<file path="config.mk">
export PLATFORM = ihp-sg13g2
export DESIGN_NAME = rosetta_loop_sequencer
export DESIGN_NICKNAME = d
export VERILOG_FILES = /design/src/rtl/rosetta_loop_sequencer.sv
export SDC_FILE = /design/constraint.sdc
export NUM_CORES = 1
export LEC_CHECK = 0
export BUFFER_PORTS_ARGS = -buffer_cell sg13g2_buf_2
export CORE_MARGIN = 20
export CORE_UTILIZATION = 40
export CTS_BUF_LIST = sg13g2_buf_8
export CTS_CLUSTER_DIAMETER = 40
export CTS_CLUSTER_SIZE = 5
export DETAILED_ROUTE_END_ITERATION = 6
export SYNTH_ARGS = -nofsm -noshare
export SYNTH_HDL_FRONTEND = slang
export SYNTH_SLANG_ARGS = --single-unit
</file>
<file path="constraint.sdc">
create_clock -name clk -period 2.8 [get_ports clk]
set_clock_uncertainty 0.1 [all_clocks]
set_input_delay 0.7 -clock clk [delete_from_list [all_inputs] [get_ports clk]]
set_output_delay 0.7 -clock clk [all_outputs]
set_load 0.1 [all_outputs]
</file>
<file path="src/rtl/rosetta_loop_sequencer.sv">
// Loop/address sequencer: runs nested MVMA k/i/j counters or a flat element loop,
// emits loop-end flags and AM/WM/BM addresses; all loop state freezes while hold is high.
module rosetta_loop_sequencer #(
  parameter int CNT_W  = 8,
  parameter int ADDR_W = 10
) (
  input  logic              clk,
  input  logic              rst_n,
  input  logic              start,
  input  logic              mode,
  input  logic [CNT_W-1:0]  k_last,
  input  logic [CNT_W-1:0]  i_last,
  input  logic [CNT_W-1:0]  j_last,
  input  logic [CNT_W-1:0]  e_last,
  input  logic [ADDR_W-1:0] src0_base,
  input  logic [ADDR_W-1:0] src1_base,
  input  logic [ADDR_W-1:0] dst_base,
  input  logic [ADDR_W-1:0] wm_base,
  input  logic [ADDR_W-1:0] bm_base,
  input  logic              hold,
  output logic              k_end,
  output logic              i_end,
  output logic              j_end,
  output logic              j_end_reg,
  output logic              e_end,
  output logic [ADDR_W-1:0] am_src0_addr,
  output logic [ADDR_W-1:0] am_src1_addr,
  output logic [ADDR_W-1:0] am_dst_addr,
  output logic [ADDR_W-1:0] wm_addr,
  output logic [ADDR_W-1:0] bm_addr,
  output logic              busy
);

  typedef enum logic [1:0] {
    ST_IDLE = 2'd0,
    ST_MVMA = 2'd1,
    ST_ELEM = 2'd2,
    ST_FIN  = 2'd3
  } state_t;

  state_t state;
  state_t state_nxt;

  logic [CNT_W-1:0]  k, i, j, e;
  logic [CNT_W-1:0]  k_nxt, i_nxt, j_nxt, e_nxt;
  logic [CNT_W-1:0]  k_lim, i_lim, j_lim, e_lim;
  logic [ADDR_W-1:0] src0_b, src1_b, dst_b, bm_b;
  logic              fin_mvma;

  logic launch;
  logic adv;
  logic k_wrap, i_wrap, j_wrap, e_wrap;

  assign launch = (state == ST_IDLE) && start;
  assign adv    = ((state == ST_MVMA) || (state == ST_ELEM)) && !hold;

  // Wrap conditions chain inner-to-outer so a j wrap implies i and k wraps.
  assign k_wrap = (k == k_lim);
  assign i_wrap = k_wrap && (i == i_lim);
  assign j_wrap = i_wrap && (j == j_lim);
  assign e_wrap = (e == e_lim);

  // Flags decode the current counters, so they remain valid across stalls.
  assign k_end = (state == ST_MVMA) && k_wrap;
  assign i_end = (state == ST_MVMA) && i_wrap;
  assign e_end = (state == ST_ELEM) && e_wrap;
  assign j_end = (state == ST_FIN) && fin_mvma;
  assign busy  = (state != ST_IDLE);

  always_ff @(posedge clk or negedge rst_n) begin
    if (!rst_n) begin
      state <= ST_IDLE;
    end else begin
      state <= state_nxt;
    end
  end

  always_comb begin
    state_nxt = state;
    case (state)
      ST_IDLE: begin
        if (start) begin
          state_nxt = mode ? ST_ELEM : ST_MVMA;
        end
      end
      ST_MVMA: begin
        if (adv && j_wrap) begin
          state_nxt = ST_FIN;
        end
      end
      ST_ELEM: begin
        if (adv && e_wrap) begin
          state_nxt = ST_FIN;
        end
      end
      ST_FIN: begin
        state_nxt = ST_IDLE;
      end
      default: begin
        state_nxt = ST_IDLE;
      end
    endcase
  end

  always_comb begin
    k_nxt = k_wrap ? '0 : k + CNT_W'(1);
    i_nxt = i;
    j_nxt = j;
    if (k_wrap) begin
      i_nxt = i_wrap ? '0 : i + CNT_W'(1);
    end
    if (i_wrap) begin
      j_nxt = j_wrap ? '0 : j + CNT_W'(1);
    end
    e_nxt = e_wrap ? '0 : e + CNT_W'(1);
  end

  always_ff @(posedge clk or negedge rst_n) begin
    if (!rst_n) begin
      k        <= '0;
      i        <= '0;
      j        <= '0;
      e        <= '0;
      k_lim    <= '0;
      i_lim    <= '0;
      j_lim    <= '0;
      e_lim    <= '0;
      src0_b   <= '0;
      src1_b   <= '0;
      dst_b    <= '0;
      bm_b     <= '0;
      fin_mvma <= 1'b0;
    end else if (launch) begin
      k        <= '0;
      i        <= '0;
      j        <= '0;
      e        <= '0;
      k_lim    <= k_last;
      i_lim    <= i_last;
      j_lim    <= j_last;
      e_lim    <= e_last;
      src0_b   <= src0_base;
      src1_b   <= src1_base;
      dst_b    <= dst_base;
      bm_b     <= bm_base;
      fin_mvma <= !mode;
    end else if (adv) begin
      if (state == ST_MVMA) begin
        k <= k_nxt;
        i <= i_nxt;
        j <= j_nxt;
      end else begin
        e <= e_nxt;
      end
    end
  end

  // Addresses are registered alongside the counters they are derived from.
  always_ff @(posedge clk or negedge rst_n) begin
    if (!rst_n) begin
      am_src0_addr <= '0;
      am_src1_addr <= '0;
      am_dst_addr  <= '0;
      wm_addr      <= '0;
      bm_addr      <= '0;
    end else if (launch) begin
      am_src0_addr <= src0_base;
      am_src1_addr <= src1_base;
      am_dst_addr  <= dst_base;
      if (!mode) begin
        wm_addr <= wm_base;
        bm_addr <= bm_base;
      end
    end else if (adv) begin
      if (state == ST_MVMA) begin
        am_src0_addr <= src0_b + ADDR_W'(k_nxt);
        am_dst_addr  <= dst_b + ADDR_W'(j_nxt);
        bm_addr      <= bm_b + ADDR_W'(j_nxt);
        wm_addr      <= wm_addr + ADDR_W'(1);
      end else begin
        am_src0_addr <= src0_b + ADDR_W'(e_nxt);
        am_src1_addr <= src1_b + ADDR_W'(e_nxt);
        am_dst_addr  <= dst_b + ADDR_W'(e_nxt);
      end
    end
  end

  always_ff @(posedge clk or negedge rst_n) begin
    if (!rst_n) begin
      j_end_reg <= 1'b0;
    end else begin
      j_end_reg <= j_end;
    end
  end

endmodule

</file>
==> results of run 1 <==
[logic make-up (layout without fill, tap and decap cells)]
kind of cell	Yosys count	in the layout	synth area share [%]
AOI/OAI and AO/OA	260	260	15.2
buffers and inverters	130	346	5.90
xor gates and xnor gates	93	93	8.01
DFF	158	158	45.9
and+or+nand+nor	343	343	17.5
muxes	69	69	7.43
[cell type report]
cell class / instances / share of cell area [%]
Inverter: 39 / 1.09
Sequential cell: 158 / 39.8
Clock buffer: 49 / 5.94
Multi-Input combinational cell: 765 / 41.9
Timing Repair Buffer: 256 / 11.2
Clock inverter: 2 / 0.0560
[Yosys cell counts (all sizes together), types with 22 or more instances]
cell type  count
nand2        101
dfrbpq       158
nand2b        27
nand3         26
mux2          69
a22oi         32
nor2          78
nor3          22
xnor2         52
a21oi         63
inv           39
o21ai        134
xor2          41
buf           90
[where the power goes]
part | total, mW | switching, mW | internal, mW
combinational | 4.40 | 2.84 | 1.56
sequential | 4.94 | 0.516 | 4.42
clock | 1.98 | 0.701 | 1.28
[worst register-to-register path, stage delays in order, from the launching register on]
cell	delay, ns
dfrbpq_1	0.27
xor2_1	0.12
nor4_2	0.21
and4_2	0.28
buf_1	0.18
o21ai_1	0.08
a22oi_1	0.22
o21ai_1	0.15
inv_1	0.09
a21oi_1	0.10
nor4_2	0.24
buf_1	0.13
xnor2_1	0.09
a21oi_1	0.09
mux2_1	0.13
[per-layer routing]
| metal | vias up | GRT usage (%) | routed length, um |
|---|---|---|---|
| Metal5 | - | 0 | 7 |
| Metal4 | 3 | 0 | 1230 |
| Metal3 | 195 | 13.9 | 17500 |
| Metal2 | 3668 | 19.4 | 18600 |
| Metal1 | 4161 | - | - |
[path summary, 6_finish.rpt]
check / cells past startpoint / endpoint / slack [ns]
worst max-delay path: 14 / am_dst_addr[6] / 0.21
worst max register to register: 14 / am_dst_addr[6] / 0.21
worst min-delay path: 2 / am_dst_addr[3] / 0.18
worst min register to register: 2 / am_dst_addr[3] / 0.18
min in group asynchronous: 2 / src1_b[4] / 0.62
max in group asynchronous: 5 / src1_b[3] / 1.34
[layout by cell type (no fill, tap or decap), drive strengths merged]
cell and instances:
nor3 22, nand3 26, or2 8, nand4 9, nor4 13, or3 3, xnor2 52, a22oi 32
nand2 101, and4 3, nor2b 19, a21oi 63, nor2 78, buf 305, nand3b 2, and3 8
mux2 69, nand2b 27, xor2 41, o21ai 134, dfrbpq 158, inv 41, and2 21, or4 3
a221oi 14, a21o 17
[per-stage QoR]
step	util (%)	hold slack [ns]	instance area, um2
4_1_cts	47.1	0.186	19300
5_1_grt	47.4	0.202	19500
3_5_place_dp	44.3	0.179	18200
3_3_place_gp	44.3	0.176	18200
2_1_floorplan	-	0.161	16900
6_report	47.4	0.184	19500
[timing repair]
action	in CTS	in global routing
setup endpoints to repair	0	7
gates resized for setup	0	5
hold endpoints to repair	0	0
setup buffers	0	7
==> out/metrics.cfg, run 1 <==
[outcome]
outcome=complete, but fails checks
violations=max-fanout violations

[synthesis]
syn-num-nets=1140
synth_top_area_share_pct=45.9
yosysTopAreaCell=dfrbpq_1
syn_avg_cell_area_um2=16.0
synth-seq-cells=158
seq_area_frac_synth_pct=45.9
synth.area.top_cells=dfrbpq_1 46%, mux2_1 7.4%, o21ai_1 7.2%
netlist-cell-type-count=35
syn_inst=1053
ys_warn_count=1
synth_area_um2=16900
yosys_most_used_dff=dfrbpq_1

[worst_setup_path]
end_kind=register
cp-startpoint=k[0]
worstSetupStartpointType=register
worstSetupPathType=register to register
cp_cell_sequence=xor2_1 > nor4_2 > and4_2 > buf_1 > o21ai_1 > a22oi_1 > o21ai_1 > inv_1 > a21oi_1 > nor4_2 > buf_1 > xnor2_1 > a21oi_1 > mux2_1
worstPathArrival_ns=2.67
reg2reg_from=k[0]
critical-path-max-stage-delay_ns=0.28
critPathBufInv=3
cp_top_family=simple AND/OR/NAND/NOR gates
path_max_fanout=8
worstPathRequired_ns=2.88
slowest_stage=and4_2

[placed_design]
portBuffers=142
placedCellCount=1211
gp_congestion=0.541
place_ws_ns=0.108
dp_hpwl_mm=29.4

[timing]
worst_slew_pin_slew_ns=0.454
fmax_mhz=386
drv_fanout=1
final.setup.tns_ns=0
rsz0062_at_grt=no
min_period_ns=2.59
setup_viol=0
slew_headroom_pct=81.9
slew_viol_final=0
timing_hold_violations_final=0
finalCritPeriodShare_pct=92.5
worst_slack_ns=0.209

[worst_hold_path]
hold_path.class=register to register
min_from=am_dst_addr[3]

[drt]
dr.pass1.iters=5
wl_per_cell_um=29.5
route.detailed.drc=0
vias=8027
drt-total-wl_mm=37.4
vias_per_cell=6.33
ant_nets=0
dr.first_iter.drc_count=320

[clock_tree]
clk_path_buf_depth=3
cts_made_buffers=49
cts_tree=built
insertion_delay_ns=0.31
ctsHtreeMaxLevel=5
cts_hold_buf=0
cts_root_buffer=buf_8
clk_pin_slew_ns=0.03
cts_sinks=158

[pwr]
p_leak_nw=1470
p_per_area_nw_per_um2=582
vdd_drop_max_mv=6.91
total_power_mw=11.3

[cells_and_area]
regArea_um2=7740
instances_no_fill=1269
diodes=0
fin_nets=1356
fillCellCount=2392
drive_above_1_share_pct=17.4
multi_input_area_um2=8160
syn_to_final_growth_pct=15.4

[global_routing]
grt_pass1_wl_mm=57.4
antenna_found_initial=0
grt_max_degree=17
track_usage_pct=8.17
grt_pass1_vias=8314
globalRoute.totalOverflow=0

[die]
die_w_um=245
die_h_um=245
num_tap_cells=0
placementRows=53
core-area_um2=41100
die_area_um2=60200
io_pins=143
start_util_pct=41.0

[run]
cap_violations=0

(Power assumes the default switching activity.)
==> run 2: changes to the inputs <==
--- a/config.mk
+++ b/config.mk
@@ -6,12 +6,16 @@
 export NUM_CORES = 1
 export LEC_CHECK = 0
 export BUFFER_PORTS_ARGS = -buffer_cell sg13g2_buf_2
+export CELL_PAD_IN_SITES_DETAIL_PLACEMENT = 2
+export CELL_PAD_IN_SITES_GLOBAL_PLACEMENT = 2
 export CORE_MARGIN = 20
-export CORE_UTILIZATION = 40
+export CORE_UTILIZATION = 39
 export CTS_BUF_LIST = sg13g2_buf_8
 export CTS_CLUSTER_DIAMETER = 40
 export CTS_CLUSTER_SIZE = 5
 export DETAILED_ROUTE_END_ITERATION = 6
+export PLACE_DENSITY_LB_ADDON = 0.1
+export SETUP_SLACK_MARGIN = 0.5
 export SYNTH_ARGS = -nofsm -noshare
 export SYNTH_HDL_FRONTEND = slang
 export SYNTH_SLANG_ARGS = --single-unit
==> run 2 against run 1 <==
Against the previous run:
- the flow finishes with violations (max-fanout violations, negative setup slack)
- critical path depth rose by 18
- clock power up 3%
- first-iteration DRC count rose by 66%
- wire length rose by 38%
- combinational power grew 24%
- sequential share of layout area decreased by 3.7 points
- setup slack worse by 0.40 ns
- die area grew 2.1%
- register-to-register slack got worse by 0.40 ns
- sequential cell count stayed put
- final area up 11%
- count of clock-buffer cells in the layout stayed put
- critical path type unchanged
- critical endpoint is now k[2]
==> out/metrics.cfg, run 2 (same netlist as run 1, synthesis figures left out) <==
[placed_design]
placedCellCount=1223  ; +0.99%
gp_congestion=0.505  ; -6.6%
portBuffers=142  ; unchanged
dp_hpwl_mm=33.8  ; +15%

[pwr]
pwr-share-clk_pct=16.3  ; -1.2 points
seqPwrFrac_pct=39.9  ; -3.7 points
total_power_mw=12.4  ; +9.9%
p_sw_share_pct=37.6  ; +1.7 points
p_leak_nw=1410  ; -4.2%
p_per_area_nw_per_um2=576  ; -1.1%
vdd_drop_max_mv=8.90  ; +29%
netSwitchingPower_mw=4.67  ; +15%
combPwrFrac_pct=43.8  ; +4.9 points
internal-power_mw=7.76  ; +6.9%

[die]
io_pins=143  ; unchanged
num_tap_cells=0  ; unchanged
die_w_um=248  ; +1.1%
placementRows=54  ; +1.9%
start_util_pct=39.8  ; -1.2 points
die_h_um=248  ; +1.1%
die_area_um2=61500  ; +2.1%
core-area_um2=42300  ; +3.1%

[global_routing]
grt_max_degree=17  ; unchanged
globalRoute.totalOverflow=0  ; unchanged
antenna_found_initial=0  ; unchanged
track_usage_pct=9.97  ; +1.8 points
grt_pass1_wl_mm=70.9  ; +23%
grt_pass1_vias=9491  ; +14%

[timing]
finalCritPeriodShare_pct=107  ; +14 points
timing_hold_violations_final=0  ; unchanged
drv_fanout=1  ; unchanged
slew_viol_final=0  ; unchanged
slew_headroom_pct=84.2  ; +2.3 points
setup_viol=1  ; +1
fmax_mhz=334  ; -13%
worst_slew_pin_slew_ns=0.397  ; -0.0573 ns
min_period_ns=2.99  ; +0.399 ns
rsz0062_at_grt=yes
worst_slack_ns=-0.190  ; -0.399 ns

[drt]
wl_metal4_mm=1.73  ; +41%
wl_metal3_mm=20.1  ; +15%
dr.first_iter.drc_count=532  ; +66%
metal2_length_mm=29.5  ; +59%
route.detailed.drc=0  ; unchanged
vias_per_cell=6.35  ; +0.35%
drt-total-wl_mm=51.4  ; +38%
ant_nets=0  ; unchanged
vias=9369  ; +17%
wl_per_cell_um=34.8  ; +18%
dr.pass1.iters=5  ; unchanged

[cells_and_area]
fin_nets=1563  ; +15%
fillCellCount=2690  ; +12%
drive_above_1_share_pct=24.5  ; +7.0 points
diodes=0  ; unchanged
instances_no_fill=1476  ; +16%
regArea_um2=7790  ; +0.68%
final_core_util_pct=51.1  ; +3.7 points
multi_input_area_um2=8440  ; +3.4%
final_common_cell=buf_1
layout_common_cells=249 x buf_1, 193 x buf_2, 134 x o21ai_1
syn_to_final_growth_pct=28.2

[clock_tree]
cts_hold_buf=0  ; unchanged
clk_pin_slew_ns=0.03  ; about the same
cts_sinks=158  ; unchanged
insertion_delay_ns=0.32  ; about the same
cts_root_buffer=buf_8
clk_path_buf_depth=3  ; unchanged
cts_tree=built
ctsHtreeMaxLevel=5  ; unchanged
cts_made_buffers=49  ; unchanged

[worst_hold_path]
worstHoldPathCells=2  ; unchanged
hold_path.class=register to register
min_from=am_src0_addr[2]
min_to=am_src0_addr[2]

[worst_setup_path]
worstSetupPathType=register to register
end_kind=register
critical-path-max-stage-delay_ns=0.20  ; -0.08 ns
worstPathRequired_ns=2.86  ; -0.02 ns
reg2reg_depth=32  ; +18
rr_endpoint=k[2]
slowest_stage=dfrbpq_2
worstSetupStartpointType=register
r2r_slack_ns=-0.19  ; -0.40 ns
path_max_fanout=4  ; -4
worstPathArrival_ns=3.05  ; +0.38 ns
reg2reg_from=k[2]
cpMostUsedCell=buf_1

[outcome]
violations=max-fanout violations, negative setup slack
outcome=complete, but fails checks

[run]
cap_violations=0  ; unchanged

==> run 2: how the worst max path moves through the flow <==
stage,from,end,depth (start not counted)
after floorplan,e[2],e_end,8
after detailed placement,i[1],bm_addr[8],12
after global placement,i[1],bm_addr[8],12
after global routing,k[2],k[2],32
after CTS,i[7],am_dst_addr[9],15
final,k[2],k[2],32
==> run 2: worst max-delay path: cells and delay by family (launching register included) <==
family	cells	cell delay, ns
and+or+nand+nor	1	0.08
buffers and inverters	30	2.34
DFF	1	0.20
AOI/OAI and AO/OA	1	0.10
==> run 2: timing repair <==
item                                    4_1_cts  5_1_grt
resized for setup                            78       78
pin swaps                                    65       74
gates cloned                                  0        0
setup buffers                               105       97
endpoints found under the setup margin       26       34
==> run 2: per-layer routing <==
layer   track usage (%)  part of all wire, %  vias up
Metal1                -                    -     4584
Metal2             26.3                   57     4532
Metal3             14.6                   39      249
Metal4            0.284                  3.4        4
Metal5                0                0.029        -
==> run 2: power groups by stage <==
| stage | Combinational (mW) | Sequential, mW | Clock, mW |
|---|---|---|---|
| 6_report | 5.45 | 4.96 | 2.03 |
| 3_5_place_dp | 4.47 | 4.98 | 0 |
| 5_1_grt | 5.87 | 5.05 | 2.15 |
| 3_3_place_gp | 4.38 | 4.95 | 0 |
| 4_1_cts | 4.80 | 4.96 | 2.03 |
| 2_1_floorplan | 2.38 | 5.90 | 0 |
==> run 2: area by class of cell <==
class	count	share of cell area, %
Inverter	39	1.01
Timing Repair Buffer	463	18.5
Clock buffer	49	5.35
Multi-Input combinational cell	765	39.1
Sequential cell	158	36.1
Clock inverter	2	0.0504
==> run 2: metrics by stage <==
stage / hold slack [ns] / setup WS (ns) / TNS [ns] / area (um2)
after global placement: 0.173 / 0.110 / 0 / 18200
after floorplan: 0.161 / 0.500 / 0 / 16900
after global routing: 0.209 / -0.355 / -0.402 / 21600
final: 0.185 / -0.190 / -0.190 / 21600
after CTS: 0.187 / 0.382 / 0 / 20500
after detailed placement: 0.178 / -0.00501 / -0.00501 / 18200
==> run 3: changes to the inputs <==
--- a/config.mk
+++ b/config.mk
@@ -8,6 +8,7 @@
 export BUFFER_PORTS_ARGS = -buffer_cell sg13g2_buf_2
 export CELL_PAD_IN_SITES_DETAIL_PLACEMENT = 2
 export CELL_PAD_IN_SITES_GLOBAL_PLACEMENT = 2
+export CORE_ASPECT_RATIO = 0.9
 export CORE_MARGIN = 20
 export CORE_UTILIZATION = 39
 export CTS_BUF_LIST = sg13g2_buf_8
==> constraint.sdc (replaced) <==
create_clock -name clk -period 2.8 [get_ports clk]
set_clock_uncertainty 0.1 [all_clocks]
set_input_delay 0.42 -clock clk [delete_from_list [all_inputs] [get_ports clk]]
set_output_delay 0.42 -clock clk [all_outputs]
set_load 0.1 [all_outputs]
==> run 3 against run 2 <==
Against the previous run:
- the run ends with max-fanout violations unresolved
- register-to-register slack improved by 0.52 ns
- worst hold slack got worse by 0.0027 ns
- sequential power barely moved
- clock power barely moved
- wire length fell by 13%
- setup slack improved by 0.52 ns
- sequential cell count did not move
- non-clock buffer count fell by 91
- first-iteration DRC count fell by 29%
- combinational power fell by 9.5%
- final area fell by 4.2%
- utilization fell by 2.0 points
- critical path type unchanged
- critical endpoint is now bm_addr[8]
- largest power group is now sequential cells
==> out/metrics.cfg, run 3 (same netlist as run 1, synthesis figures left out) <==
[die]
num_tap_cells=0  ; unchanged
die_h_um=237  ; -4.3%
io_pins=143  ; unchanged
start_util_pct=39.9  ; +0.12 points
die_w_um=259  ; +4.5%
core-area_um2=42200  ; -0.31%
placementRows=51  ; -5.6%
die_area_um2=61500  ; about the same

[clock_tree]
cts_made_buffers=49  ; unchanged
insertion_delay_ns=0.31  ; about the same
clk_pin_slew_ns=0.03  ; about the same
cts_sinks=158  ; unchanged
cts_tree=built
clk_path_buf_depth=3  ; unchanged
ctsHtreeMaxLevel=5  ; unchanged
cts_root_buffer=buf_8

[global_routing]
grt_max_degree=17  ; unchanged
globalRoute.totalOverflow=0  ; unchanged
antenna_found_initial=0  ; unchanged
grt_pass1_vias=9228  ; -2.8%
track_usage_pct=9.29  ; -0.68 points
grt_pass1_wl_mm=66.3  ; -6.5%

[drt]
top_layer=Metal4
vias_per_cell=6.12  ; -3.6%
wl_metal4_um=319  ; -82%
ant_nets=0  ; unchanged
route.detailed.drc=0  ; unchanged
drt-total-wl_mm=44.8  ; -13%
metal2_length_mm=25.3  ; -14%
wl_per_cell_um=32.4  ; -7.1%
dr.pass1.iters=4  ; -1
vias=8476  ; -9.5%
dr.first_iter.drc_count=378  ; -29%
wl_metal3_mm=19.2  ; -4.8%

[timing]
fmax_mhz=404  ; +21%
final.setup.tns_ns=0  ; +0.190 ns
drv_fanout=1  ; unchanged
slew_headroom_pct=85.3  ; +1.2 points
whs_ns=0.183  ; -0.00271 ns
slew_viol_final=0  ; unchanged
worst_slack_ns=0.328  ; +0.518 ns
timing_hold_violations_final=0  ; unchanged
finalCritPeriodShare_pct=88.3  ; -18 points
setup_viol=0  ; -1
rsz0062_at_grt=yes
worst_slew_pin_slew_ns=0.367  ; -0.0291 ns
min_period_ns=2.47  ; -0.518 ns

[pwr]
p_per_area_nw_per_um2=574  ; -0.33%
total_power_mw=11.9  ; -4.5%
p_leak_nw=1440  ; +2.4%
vdd_drop_max_mv=9.63  ; +8.2%

[cells_and_area]
final_core_util_pct=49.1  ; -2.0 points
regArea_um2=7790  ; about the same
final_area_um2=20700  ; -4.2%
layout_common_cells=186 x buf_2, 177 x buf_1, 134 x o21ai_1
fillCellCount=2715  ; +0.93%
diodes=0  ; unchanged
multi_input_area_um2=8370  ; -0.84%
drive_above_1_share_pct=23.7  ; -0.78 points
syn_to_final_growth_pct=22.8
fin_nets=1472  ; -5.8%
instances_no_fill=1385  ; -6.2%
final_common_cell=buf_2

[worst_setup_path]
worstPathArrival_ns=2.53  ; -0.52 ns
cp-startpoint=i[7]
worstSetupPathType=register to register
reg2reg_from=i[7]
end_kind=register
path_max_fanout=7  ; +3
worstPathRequired_ns=2.85  ; about the same
worstSetupStartpointType=register

[placed_design]
placedCellCount=1223  ; unchanged
portBuffers=142  ; unchanged
place_ws_ns=-0.0452  ; -0.0402 ns
gp_congestion=0.511  ; +1.1%
dp_hpwl_mm=33.4  ; -1.2%
postPlaceCellArea_um2=18200  ; unchanged

[worst_hold_path]
min_from=am_src1_addr[5]
hold_path.class=register to register

[outcome]
violations=max-fanout violations
outcome=complete, but fails checks

[run]
cap_violations=0  ; unchanged

-- run 3: cell count changes in the layout (fill, tap and decap cells not counted), moves of 4 or more --
cell and delta:
buf_1 -72, a21oi_1 +8, a21oi_2 -8, buf_8 -8
buf_2 -7, buf_4 -4, nor2_1 +4, nor2_2 -4
-- run 3: final timing paths --
kind	end	slack, ns	depth (start not counted)
worst min register to register	am_src1_addr[5]	0.18	2
worst min-delay path	am_src1_addr[5]	0.18	2
max in group asynchronous	j_lim[3]	1.59	4
min in group asynchronous	am_src0_addr[9]	0.40	2
worst max-delay path	bm_addr[8]	0.33	14
worst max register to register	bm_addr[8]	0.33	14
-- run 3: critical path, stage by stage, from the launching register on --
cell and delay, ns:
dfrbpq_2 0.19, xor2_1 0.11, nor4_2 0.21, and4_2 0.29, buf_8 0.11, a21oi_1 0.08
buf_2 0.11, o21ai_1 0.14, o21ai_1 0.14, a221oi_1 0.18, buf_2 0.14, nor3_2 0.05
or3_1 0.19, xnor2_1 0.11, a221oi_1 0.16
-- run 3: layout make-up --
class	count	area share, %
clock buffers	49	5.58
clock inverters	2	0.0526
flip-flops and latches	158	37.7
multi-input cells	765	40.4
inverters	39	1.03
repair buffers	372	15.3
-- run 3: report_power, final --
group	internal, mW	switching (mW)
clock network	1.28	0.718
logic	1.78	3.16
registers	4.44	0.498
total	7.50	4.37
-- run 3: layer usage --
| metal | up-vias | GRT usage (%) |
|---|---|---|
| Metal2 | 4023 | 23.2 |
| Metal5 | - | 0 |
| Metal4 | 0 | 0 |
| Metal1 | 4398 | - |
| Metal3 | 55 | 14.8 |
-- run 3: timing repair --
action,4_1_cts,5_1_grt
pin swaps,39,54
resized for setup,48,63
endpoints found under the hold margin,0,0
hold buffers,0,0
setup endpoints to repair,23,25
setup buffers,45,66
